### config.mk
export PLATFORM = ihp-sg13g2
export DESIGN_NAME = alu_seq
export DESIGN_NICKNAME = d
export VERILOG_FILES = /design/src/rtl/alu_seq.sv
export SDC_FILE = /design/constraint.sdc
export NUM_CORES = 1
export LEC_CHECK = 0
export BUFFER_PORTS_ARGS = -buffer_cell sg13g2_buf_2
export CORE_MARGIN = 25
export CORE_UTILIZATION = 57
export DETAILED_ROUTE_END_ITERATION = 6
export GPL_ROUTABILITY_DRIVEN = 0
export PLACE_DENSITY_LB_ADDON = 0.3
export SLEW_MARGIN = 15
export SYNTH_ARGS = -nofsm -noshare
export SYNTH_HDL_FRONTEND = slang
export SYNTH_SLANG_ARGS = --single-unit
### constraint.sdc
create_clock -name clk_i -period 4.75 [get_ports clk_i]
set_input_delay 0.475 -clock clk_i [delete_from_list [all_inputs] [get_ports clk_i]]
set_output_delay 0.475 -clock clk_i [all_outputs]
set_load 0.005 [all_outputs]
### src/rtl/alu_seq.sv
// ----------------------------------------------------------------------------
// alu_seq
//
// Byte-serial multi-byte add/subtract sequencer. An operation of
// NBYTES*8 bits is broken into NBYTES byte steps (LSB first). Each step is
// evaluated by an external combinational 8-bit arithmetic ALU. The ripple
// carry (or borrow) is kept in a local register between steps.
//
// Parameters
//   NBYTES       operand width in bytes, 1..8 (default 4)
//
// Build option
//   ALU_SEQ_ZERO_FLAG_EN  when defined, adds the registered zero_o output.
//
// Ports
//   clk_i        clock, all state on the rising edge
//   rst_i        asynchronous active-high reset
//   start_i      operation request, sampled only in IDLE
//   op_i         00 add, 01 add+carry-in, 10 sub, 11 sub+borrow-in
//   cin_i        carry/borrow-in, used only for op 01/11
//   a_i, b_i     operands (subtraction computes a - b)
//   busy_o       high while bytes are being processed
//   done_o       one-cycle completion pulse
//   result_o     result register
//   cout_o       final carry (add) or borrow (sub)
//   alu_rs_o     ALU operand 1 (byte of a)
//   alu_op2_o    ALU operand 2 (byte of b)
//   alu_op_o     ALU operation, always the carry/borrow-in variant
//   alu_carry_o  ALU carry/borrow-in
//   alu_res_i    ALU byte result, same cycle
//   alu_cout_i   ALU carry/borrow-out, same cycle
//   zero_o       (option) result was zero at the last completion
//
// State table
//   state   | meaning
//   IDLE    | waiting for start_i, result/cout held
//   RUN     | one byte per cycle through the external ALU
//   DONE    | done_o pulse, result and cout valid
// ----------------------------------------------------------------------------
module alu_seq #(
    parameter int NBYTES = 4
) (
    input  logic                  clk_i,
    input  logic                  rst_i,
    input  logic                  start_i,
    input  logic [1:0]            op_i,
    input  logic                  cin_i,
    input  logic [8*NBYTES-1:0]   a_i,
    input  logic [8*NBYTES-1:0]   b_i,
    output logic                  busy_o,
    output logic                  done_o,
    output logic [8*NBYTES-1:0]   result_o,
    output logic                  cout_o,
    output logic [7:0]            alu_rs_o,
    output logic [7:0]            alu_op2_o,
    output logic [1:0]            alu_op_o,
    output logic                  alu_carry_o,
    input  logic [7:0]            alu_res_i,
    input  logic                  alu_cout_i
`ifdef ALU_SEQ_ZERO_FLAG_EN
    ,
    output logic                  zero_o
`endif
);

    localparam int W  = 8 * NBYTES;
    localparam int IW = 3;
    localparam logic [IW-1:0] LAST_IDX = IW'(NBYTES - 1);

    typedef enum logic [1:0] {
        S_IDLE = 2'd0,
        S_RUN  = 2'd1,
        S_DONE = 2'd2
    } state_t;

    state_t          state_q, state_d;
    logic [IW-1:0]   idx_q, idx_d;
    logic [W-1:0]    a_q, a_d;
    logic [W-1:0]    b_q, b_d;
    logic            sub_q, sub_d;
    logic            carry_q, carry_d;
    logic [W-1:0]    result_q, result_d;
    logic [5:0]      bit_base;

`ifdef ALU_SEQ_ZERO_FLAG_EN
    logic            zero_q;
`endif

    assign bit_base = {idx_q, 3'b000};

    always_ff @(posedge clk_i or posedge rst_i) begin
        if (rst_i) begin
            state_q  <= S_IDLE;
            idx_q    <= '0;
            a_q      <= '0;
            b_q      <= '0;
            sub_q    <= 1'b0;
            carry_q  <= 1'b0;
            result_q <= '0;
        end else begin
            state_q  <= state_d;
            idx_q    <= idx_d;
            a_q      <= a_d;
            b_q      <= b_d;
            sub_q    <= sub_d;
            carry_q  <= carry_d;
            result_q <= result_d;
        end
    end

`ifdef ALU_SEQ_ZERO_FLAG_EN
    // Evaluated on the RUN->DONE edge from the final result so the flag is
    // already valid alongside done_o; held until the next completion.
    always_ff @(posedge clk_i or posedge rst_i) begin
        if (rst_i) begin
            zero_q <= 1'b0;
        end else if (state_q == S_RUN && state_d == S_DONE) begin
            zero_q <= (result_d == '0);
        end
    end

    assign zero_o = zero_q;
`endif

    always_comb begin
        state_d     = state_q;
        idx_d       = idx_q;
        a_d         = a_q;
        b_d         = b_q;
        sub_d       = sub_q;
        carry_d     = carry_q;
        result_d    = result_q;
        alu_rs_o    = 8'h00;
        alu_op2_o   = 8'h00;
        alu_op_o    = 2'b00;
        alu_carry_o = 1'b0;

        case (state_q)
            S_IDLE: begin
                if (start_i) begin
                    state_d = S_RUN;
                    idx_d   = '0;
                    a_d     = a_i;
                    b_d     = b_i;
                    sub_d   = op_i[1];
                    // Plain add/sub start with no carry/borrow-in.
                    carry_d = op_i[0] & cin_i;
                end
            end
            S_RUN: begin
                // Always use the carry-in ALU variant; the first byte gets
                // either cin_i or 0 through the carry register.
                alu_rs_o    = a_q[bit_base +: 8];
                alu_op2_o   = b_q[bit_base +: 8];
                alu_op_o    = {sub_q, 1'b1};
                alu_carry_o = carry_q;
                result_d[bit_base +: 8] = alu_res_i;
                carry_d     = alu_cout_i;
                idx_d       = idx_q + 1'b1;
                if (idx_q == LAST_IDX) begin
                    state_d = S_DONE;
                end
            end
            S_DONE: begin
                state_d = S_IDLE;
            end
            default: begin
                state_d = S_IDLE;
            end
        endcase
    end

    assign busy_o   = (state_q == S_RUN);
    assign done_o   = (state_q == S_DONE);
    assign result_o = result_q;
    assign cout_o   = carry_q;

endmodule

======== Word level (Yosys, flattened, before mapping) ========
Index checks and enable logic that the tools add are counted.
word-level totals
  register bits after elaboration ......... 103
  input bits .............................. 79
  output and inout bits ................... 54
  word-level logic and storage cells ...... 36
cells by class
  add/sub/neg operators ................... 2
  equality and inequality tests ........... 5
  shift-type cells ........................ 4
  multiplexer cells ....................... 12
  bitwise operators ....................... 1
  reductions and logical operators ........ 5
operators with widths
  kind                      count
  $shiftx A32 B7 Y8         2
  $bwmux W32                1
  $shift A8 B8 Y32 const A  1
  $shiftx A8 B8 Y32         1
  $mux W8                   2
  $neg A6 Y8                1
  $mux W2                   3
  $pmux W3 S2               1
  $reduce_and A2 Y1         3
  $pmux W2 S2               1
  $add A3 B1 Y3 const B     1
  $eq A3 B2 Y1 const B      1
  $mux W3                   1
  $eq A2 B1 Y1 const B      1
  $eq A2 B2 Y1 const B      1
  $logic_not A2 Y1          1
  $mux W1                   2
  $ne A2 B1 Y1 const B      1
  $ne A2 B2 Y1 const B      1
  $pmux W1 S2               1
  $reduce_bool A2 Y1        1
  $and A1 B1 Y1             1

======== Logic depth before layout (Yosys ltp) ========
Gate-level depths: netlist of the first run.
  depth after elaboration ................. 3
  mapped depth ............................ 6
  mapped depth without buffers ............ 3

======== Worst setup path before layout of the first run ========
OpenSTA, ideal clock, no wires.
  kind .................................... register to output
  start ................................... register state_q[0]
  end ..................................... output port alu_op2_o[4]
  arrival time ............................ 0.750 ns
  data required time ...................... 4.275 ns
  slack ................................... 3.525 ns
  cell stages (with the launch flop) ...... 7
  path buffers ............................ 3
  path through ............................ dfrbpq_1 buf_8 nor2b_2 and2_1 buf_8 buf_16 and2_1
on the way
  word-level cells in the longest chain between the ends .. 2
ends and longest elaborated chain
  what                    line  text
  start, declared         76    state_t state_q, state_d;
  start signal, assigned  101   state_q <= state_d;
  $eq A2 B1 Y1            n/a
  named net busy_o        50    output logic busy_o,
  $mux W8                 138   case (state_q)
  end, declared           55    output logic [7:0] alu_op2_o,
The timed path passes the listed nets, and every way through them passes these cells.

======== Worst setup path in the final report of the first run ========
  start ................................... register state_q[1]
  end ..................................... output port alu_op2_o[0]
on the way
  word-level cells in the longest chain between the ends .. 2
ends and longest elaborated chain
  what          line
  $eq A2 B1 Y1  138
  $mux W8       138
No other way between the ends.

==> reports/summary.txt, run 1 <==
Fin. max-slew vios -> 0
Mapped Cells -> 290
Setup TNS -> 0 ns
Synth Flop Type -> dfrbpq_1
DIE AREA -> 0.02951 mm2
Routed wire length -> 15670 um
Post-route ant nets -> 0
Synth cell types -> 24
Vert. Die Dim -> 171.8 um
Ports -> 133
Hpwl dp -> 12680 um
Metal3 Use GR -> 12.10%
Busiest grt layer -> Metal2
Die span in x -> 171.8 um
Hold EP -> b_q[24]$_DFFE_PP0P_
# setup viols final -> 0
Metal2 usage -> 17.41%
Final Cycle Share -> 42.10%
Kind of end point of the critical path -> output pin
Top post-synthesis cells by area -> dfrbpq_1 (60%), mux2_1 (21%), mux4_1 (7.2%)
Tightest Pin Transition -> 0.5362 ns
Leak Pwr -> 344.3 nW
DR vias/cell -> 5.834
Cell area power density -> 349.9 mW/mm2
Slew HR -> 78.62%
TritonRoute pass-1 iters -> 4
Maxcap violations -> 0
# DRC -> 0
Worst Hold Launch -> b_q[24]$_DFFE_PP0P_
Post-CTS setup buffers -> 0
All-layer global routing usage -> 7.243%
Critical Setup Path Class -> reg -> out
Final std cells w/o fill -> 465
Worst setup SP type -> flop
Top cell type's share of synthesized area -> 59.69%
PortBufs -> 132
Antenna diode count -> 0
RR Endpoint -> b_q[26]$_DFFE_PP0P_
Max VDD drop -> 0.004672 V
Failing checks -> max-fanout violations
Max Root-Sink Buffers -> 2
Max incr delay on CP -> 0.23 ns
Core area -> 0.01417 mm2
PostCTS Resize Cnt -> 0
Worst-path clk slew -> 0.04 ns
Post-Syn Area per Cell -> 29.15 um2
Max-fanout violation count -> 1
Cells after DPL -> 439
Share of cells above drive strength 1 -> 33.33%
# Taps -> 0
WL per Instance -> 33.69 um
CP max-delay cell -> dfrbpq_1
Final nets -> 537
Mapped Area -> 0.008453 mm2
Register area share after synthesis -> 59.69%
Row Count -> 31
Critical Path Source -> state_q[1]$_DFFE_PP0P_
Pre-CTS setup slack -> 2.801 ns
Maximum clock frequency -> 0.5001 GHz
Layout Skew -> 0.003938 ns
CTS root buf -> buf_4
Util after Layout -> 69.44%
Initial Util -> 59.64%
Num CTS Buffers -> 17
Hold path cells -> 1
Vias in the first global route -> 3201
Reg2reg start -> state_q[0]$_DFFE_PP0P_
Synthesized flop and latch total -> 103
Via Count -> 2713
Commonest cells in the netlist -> dfrbpq_1 (103), mux2_1 (100), and2_1 (20), mux4_1 (16)
GR Util Metal4 -> 0%
Layout Area Growth over Synthesis -> 16.44%
H-tree depth -> 4
Final setup margin -> 2.750 ns
R2R cell count -> 7
RSZ-0062 raised after global routing -> false
Run status -> finished with violations
CP arrival -> 1.52 ns
Top-count cell post-synth -> dfrbpq_1
DRT iter0 DRCs -> 114
Cell area after layout -> 0.009843 mm2
Wire length on Metal4 -> 35 um
DP Area -> 0.009402 mm2
CTS tree -> done
YS warnings -> 1
Metal2 Routed Length -> 8336 um
Initial antenna violation count -> 0
Clock period minus worst slack -> 2.000 ns
Net Count, Synth -> 369
# clock sinks -> 103
Critical Path Fanout Max -> 8
Hold WC Path Type -> reg -> reg
Final Hold Fails -> 0
R2R setup slack -> 3.16 ns
Grt total ovfl -> 0
Clk Latency, worst-skew pair -> 0.33 ns
Worst endpoint required time -> 4.28 ns
CP cell instances -> nor2b_2, and2_1, buf_1, buf_1, and2_1, buf_2
Synth area leader -> dfrbpq_1
Pin count of the biggest net entering global routing -> 17
Hold-fix buffers at CTS -> 0
First-pass GRT wire length -> 23210 um
WL Metal3 -> 7296 um
-- stage by stage --
stage | power, W | hold slack (ns)
final | 0.003444 | 0.3171
after global placement | 0.002983 | 0.3076
after detailed placement | 0.003013 | 0.3094
after global routing | 0.003619 | 0.2994
after floorplan | 0.002723 | 0.2978
after CTS | 0.003483 | 0.3120
-- power breakdown --
group          internal [W]  switching (W)
sequential          0.00177       0.000156
clock              0.000260       0.000204
combinational      0.000675       0.000377
-- flip-flops by register name (all words and copies together) (netlist names) --
name	flops
a_q	32
cout_o	1
state_q	2
b_q	32
result_o	32
idx_q	3
sub_q	1
-- placed cells by master, fill, tap and decap left out, drive strengths merged, types with 5 or more instances in the layout --
cell	instances
and2	21
buf	187
dfrbpq	103
inv	14
mux2	100
mux4	16
nor2b	5
o21ai	5
-- metal layers --
| metal | up-vias | share of wire [%] |
|---|---|---|
| Metal1 | 1478 | - |
| Metal2 | 1229 | 53 |
| Metal3 | 6 | 47 |
| Metal4 | 0 | 0.22 |
| Metal5 | - | 0 |
-- worst max path at each step --
stage | end | slack [ns] | cells after the start
2_1_floorplan | a_q[0]$_DFFE_PP0P_ | 2.30 | 1
3_3_place_gp | idx_q[2]$_DFFE_PP0P_ | 2.87 | 7
3_5_place_dp | idx_q[2]$_DFFE_PP0P_ | 2.80 | 7
6_report | alu_op2_o[0] | 2.75 | 6
5_1_grt | alu_op2_o[0] | 2.58 | 6
4_1_cts | alu_op2_o[0] | 2.69 | 6
-- worst max-delay path: cells and delay by family (launching register included) --
kind	cells	cell delay [ns]
simple gates	3	0.51
buf+inv	3	0.45
flops	1	0.23
-- kinds of logic (layout without fill, tap and decap cells) --
family                 after synthesis  count (layout)  share of synthesized area (%)
multiplexers                       116             116                          28.68
flip-flops                         103             103                          59.69
AND/OR/NAND/NOR                     38              38                          4.314
buffers and inverters               26             201                          6.525
AO/OA/AOI/OAI                        7               7                         0.7933
-- layout make-up --
class | count | area [um2]
clock buffers | 17 | 391.9
multi-input cells | 161 | 2856
flip-flops and latches | 103 | 5046
repair buffers | 170 | 1473
fillers | 624 | 4331
clock inverters | 9 | 48.99
inverters | 5 | 27.22
No activity file was read; power rests on OpenSTA's default activity.
==> inputs of run 2 (changes only) <==
--- a/config.mk
+++ b/config.mk
@@ -7,7 +7,7 @@
 export LEC_CHECK = 0
 export BUFFER_PORTS_ARGS = -buffer_cell sg13g2_buf_2
 export CORE_MARGIN = 25
-export CORE_UTILIZATION = 57
+export CORE_UTILIZATION = 53
 export DETAILED_ROUTE_END_ITERATION = 6
 export GPL_ROUTABILITY_DRIVEN = 0
 export PLACE_DENSITY_LB_ADDON = 0.3
==> constraint.sdc (replaced) <==
create_clock -name clk_i -period 2 [get_ports clk_i]
set_input_delay 0.2 -clock clk_i [delete_from_list [all_inputs] [get_ports clk_i]]
set_output_delay 0.2 -clock clk_i [all_outputs]
set_load 0.005 [all_outputs]
==> run 2 against run 1 <==
The flow still finishes with violations (max-fanout violations). Cell area grew 0.37%. Critical path depth unchanged. Register-to-register slack got worse by 2.5 ns. Clock-buffer cell count unchanged. Worst setup slack worse by 2.4 ns. Largest cell class unchanged.
==> reports/summary.txt, run 2 (synthesized netlist as in run 1, its figures left out) <==
Run status -> finished with violations
Failing checks -> max-fanout violations
Hold-fix buffers at CTS -> 0
Sw Ratio -> 21.47%
Initial antenna violation count -> 0
R2R cell count -> 3
Tightest Pin Transition -> 0.5416 ns
Via Count -> 2741
Post-CTS setup buffers -> 0
Cells after DPL -> 443
Leak Pwr -> 437.2 nW
Max-fanout violation count -> 1
Worst hold slack -> 0.05564 ns
Clock period minus worst slack -> 1.609 ns
Clk pwr share -> 13.5%
Layout Area Growth over Synthesis -> 16.87%
Fin. max-slew vios -> 0
Final Hold Fails -> 0
WL per Instance -> 34.03 um
Maxcap violations -> 0
Share of cells above drive strength 1 -> 33.90%
Metal2 Routed Length -> 8749 um
Layout Skew -> 0.004855 ns
H-tree depth -> 4
TritonRoute pass-1 iters -> 4
Final Cycle Share -> 80.45%
Setup TNS -> 0 ns
# Taps -> 0
Critical Path Fanout Max -> 8
Clk Latency, worst-skew pair -> 0.33 ns
Final std cells w/o fill -> 469
Pin count of the biggest net entering global routing -> 17
Hold WC Path Type -> in -> reg
Wire length on Metal4 -> 86 um
Util after Layout -> 62.98%
Vias in the first global route -> 3157
PortBufs -> 132
Hpwl dp -> 12950 um
CTS root buf -> buf_4
Die span in x -> 176.3 um
WL Metal3 -> 7122 um
Ports -> 133
Sequential power share -> 55.8%
Row Count -> 33
Logic pwr share -> 30.7%
# DRC -> 0
Slew HR -> 78.40%
Final nets -> 541
PostCTS Resize Cnt -> 0
CP arrival -> 1.41 ns
Sw Pwr -> 0.001759 W
Core area -> 0.01569 mm2
Hold path cells -> 2
Commonest cells after routing, fill and taps aside -> buf_2 (135), dfrbpq_1 (103), mux2_1 (100), buf_1 (39), and2_1 (20)
Num CTS Buffers -> 17
DRT iter0 DRCs -> 93
Maximum clock frequency -> 0.6215 GHz
Vert. Die Dim -> 176.3 um
Worst endpoint required time -> 1.80 ns
Kind of end point of the critical path -> output pin
RSZ-0062 raised after global routing -> false
DIE AREA -> 0.03108 mm2
Grt total ovfl -> 0
Max VDD drop -> 0.008590 V
Worst-path clk slew -> 0.04 ns
Worst setup SP type -> flop
First-pass GRT wire length -> 23630 um
Max Root-Sink Buffers -> 2
# setup viols final -> 0
Post-route ant nets -> 0
CTS tree -> done
Initial Util -> 53.89%
All-layer global routing usage -> 6.943%
Most common cell after layout, fill and taps aside -> buf_2
Tot Pwr -> 0.008196 W
Antenna diode count -> 0
# clock sinks -> 103
Layout filler cell count -> 737
Top sig layer -> Metal4
DR vias/cell -> 5.844
Cell area power density -> 829.6 mW/mm2
P_int -> 0.006436 W
Routed wire length -> 15960 um
Critical Setup Path Class -> reg -> out
## run 2: cell types whose count changed in the layout (fill, tap and decap cells not counted), sizes merged
cell and change:
buf +4
## run 2: worst max-delay path, stage by stage, from the launching register on
cell      delay (ns)
dfrbpq_1        0.22
buf_1           0.15
nor2b_2         0.16
and2_1          0.14
buf_1           0.18
and2_1          0.14
buf_2           0.08
## run 2: final cells by class
class,count,area [um2],share of cell area (%)
inverters,5,29.03,0.2938
clock inverters,9,48.99,0.4959
repair buffers,174,1508,15.26
flip-flops and latches,103,5046,51.07
multi-input cells,161,2856,28.91
clock buffers,17,391.9,3.967
## run 2: through the flow
step	setup slack (ns)	instance area, um2
after floorplan	0.6911	8455
after global placement	0.7045	9439
after detailed placement	0.7077	9439
after CTS	0.3353	9879
after global routing	0.2096	9879
final	0.3909	9879
## run 2: path summary, 6_finish.rpt
path                                        start                        to  slack [ns]
max in group asynchronous                   rst_i        a_q[2]$_DFFE_PP0P_        1.25
setup reg to reg             idx_q[1]$_DFFE_PP0P_  result_o[17]$_DFFE_PP0P_        0.70
min in group asynchronous                   rst_i        b_q[6]$_DFFE_PP0P_        0.14
hold / removal                             b_i[3]        b_q[3]$_DFFE_PP0P_        0.06
hold reg to reg                b_q[1]$_DFFE_PP0P_        b_q[1]$_DFFE_PP0P_        0.32
setup / recovery           state_q[1]$_DFFE_PP0P_              alu_op2_o[5]        0.39
## run 2: power groups by stage
stage	Combinational, W	Sequential [W]	Clock (W)
6_report	0.00251	0.00457	0.00111
5_1_grt	0.00274	0.00466	0.00123
4_1_cts	0.00257	0.00459	0.00114
3_5_place_dp	0.00256	0.00461	0
3_3_place_gp	0.00252	0.00459	0
2_1_floorplan	0.00197	0.00448	0
## run 2: routing by layer
metal / global-route usage, % / up-vias
Metal1: - / 1489
Metal3: 11.15 / 17
Metal2: 17.29 / 1235
Metal4: 0 / 0
Metal5: 0 / -
==> inputs of run 3 (changes only) <==
--- a/config.mk
+++ b/config.mk
@@ -7,7 +7,7 @@
 export LEC_CHECK = 0
 export BUFFER_PORTS_ARGS = -buffer_cell sg13g2_buf_2
 export CORE_MARGIN = 25
-export CORE_UTILIZATION = 53
+export CORE_UTILIZATION = 48
 export DETAILED_ROUTE_END_ITERATION = 6
 export GPL_ROUTABILITY_DRIVEN = 0
 export PLACE_DENSITY_LB_ADDON = 0.3
==> constraint.sdc (replaced) <==
create_clock -name clk_i -period 1.31 [get_ports clk_i]
set_input_delay 0.131 -clock clk_i [delete_from_list [all_inputs] [get_ports clk_i]]
set_output_delay 0.131 -clock clk_i [all_outputs]
set_load 0.005 [all_outputs]
==> run 3 against run 2 <==
The flow still finishes with violations (max-fanout violations). Worst setup slack got worse by 0.33 ns. Clock-buffer cell count unchanged. Routed wire length increased by 6.7%. Clock skew about the same. Die area increased by 7.4%. Highest routed layer unchanged.
==> reports/summary.txt, run 3 (synthesized netlist as in run 1, its figures left out) <==
# setup viols final -> 0
Antenna diode count -> 0
Cell area after layout -> 0.01137 mm2
# clock sinks -> 103
Clk pwr share -> 13.0%
Run status -> finished with violations
Fin. max-slew vios -> 0
First-pass GRT wire length -> 25420 um
# Taps -> 0
Vert. Die Dim -> 182.7 um
Die span in x -> 182.7 um
Via Count -> 3090
Hold WC Path Type -> in -> reg
CP cell instances -> buf_4, mux4_1, and2_1, buf_2
Grt total ovfl -> 0
Sw Ratio -> 21.42%
Cell area power density -> 1145 mW/mm2
Max-fanout violation count -> 1
Hpwl dp -> 12890 um
P_int -> 0.01022 W
Util after Layout -> 66.99%
Worst endpoint required time -> 1.18 ns
Routed wire length -> 17030 um
Delay-heaviest family, CP -> flip-flops
Critical Path Fanout Max -> 6
WL per Instance -> 30.57 um
CP arrival -> 1.12 ns
Logic pwr share -> 33.1%
Final nets -> 629
Final setup margin -> 0.05757 ns
All-layer global routing usage -> 6.865%
Initial Util -> 49.83%
RSZ-0062 raised after global routing -> true
DRT iter0 DRCs -> 151
Maxcap violations -> 0
DP Area -> 0.009564 mm2
Layout Area Growth over Synthesis -> 34.45%
Commonest cells after routing, fill and taps aside -> buf_2 (143), mux2_1 (100), dfrbpq_1 (98), dlygate4sd3_1 (74), buf_1 (36)
Core area -> 0.01696 mm2
PortBufs -> 132
CTS tree -> done
Max Root-Sink Buffers -> 2
Critical Setup Path Class -> reg -> out
Failing checks -> max-fanout violations
DIE AREA -> 0.03338 mm2
Post-route ant nets -> 0
Pin count of the biggest net entering global routing -> 17
Num CTS Buffers -> 17
Leak Pwr -> 462.5 nW
CTS root buf -> buf_4
H-tree depth -> 4
Max VDD drop -> 0.01193 V
Ports -> 133
Row Count -> 34
Sequential power share -> 53.9%
CP max-delay cell -> dfrbpq_2
Clk Latency, worst-skew pair -> 0.33 ns
Worst setup SP type -> flop
Sw Pwr -> 0.002787 W
Slew HR -> 89.92%
Worst-path clk slew -> 0.04 ns
DR vias/cell -> 5.548
Buf/Inv on CP -> 2
Clock period minus worst slack -> 1.252 ns
Share of cells above drive strength 1 -> 32.68%
Pre-CTS setup slack -> 0.2007 ns
Tightest Pin Transition -> 0.2527 ns
Final Hold Fails -> 0
Worst hold slack -> 0.07122 ns
Max incr delay on CP -> 0.25 ns
TritonRoute pass-1 iters -> 4
Layout Skew -> 0.004669 ns
Maximum clock frequency -> 0.7984 GHz
Vias in the first global route -> 3383
Initial antenna violation count -> 0
Final Cycle Share -> 95.61%
Kind of end point of the critical path -> output pin
Most common cell after layout, fill and taps aside -> buf_2
# DRC -> 0
Setup TNS -> 0 ns
==> run 3: worst paths after layout <==
check                                              start                       end  slack (ns)  depth (start not counted)
max in group asynchronous                          rst_i  result_o[30]$_DFFE_PP0P_        0.79                          4
worst min-delay path                             start_i        cout_o$_DFFE_PP0P_        0.07                          4
min in group asynchronous                          rst_i  result_o[31]$_DFFE_PP0P_        0.08                          2
worst min register to register  result_o[24]$_DFFE_PP0P_  result_o[24]$_DFFE_PP0P_        0.32                          1
worst max register to register    state_q[0]$_DFFE_PP0P_        b_q[9]$_DFFE_PP0P_        0.18                          6
worst max-delay path                idx_q[1]$_DFFE_PP0P_               alu_rs_o[2]        0.06                          4
==> run 3: worst min-delay path, cell delays in order <==
cell and delay, ns:
buf_2 0.06, inv_1 0.03, a22oi_1 0.08, o21ai_1 0.07
==> run 3: per-layer routing <==
layer | vias up | global-route usage (%) | routed length [um]
Metal2 | 1405 | 17.66 | 9687
Metal1 | 1669 | - | -
Metal5 | - | 0 | 0
Metal4 | 0 | 0.2005 | 205
Metal3 | 16 | 10.43 | 7132
==> run 3: area by class of cell <==
class / count / area, um2
clock buffer: 17 / 391.9
timing repair buffer: 262 / 2983
multi-input combinational: 161 / 2858
sequential: 103 / 5055
clock inverter: 9 / 48.99
fill: 710 / 5599
inverter: 5 / 29.03
==> run 3: timing repair <==
item,in CTS,in global routing
gates resized for setup,6,11
endpoints found under the hold margin,68,15
hold buffers,67,7
pin swaps,0,1
setup buffers,2,8
endpoints found under the setup margin,14,16
==> run 3: metrics by stage <==
step | power, W | instances
5_1_grt | 0.01368 | 557
3_3_place_gp | 0.01096 | 448
3_5_place_dp | 0.01104 | 448
6_report | 0.01301 | 557
4_1_cts | 0.01289 | 542
2_1_floorplan | 0.009856 | 290
==> run 3: power groups by stage <==
| stage | clock (W) | sequential (W) | combinational (W) |
|---|---|---|---|
| after global placement | 0 | 0.00703 | 0.00393 |
| final | 0.00169 | 0.00701 | 0.00431 |
| after detailed placement | 0 | 0.00708 | 0.00396 |
| after floorplan | 0 | 0.00685 | 0.00301 |
| after CTS | 0.00173 | 0.00704 | 0.00412 |
| after global routing | 0.00185 | 0.00715 | 0.00468 |
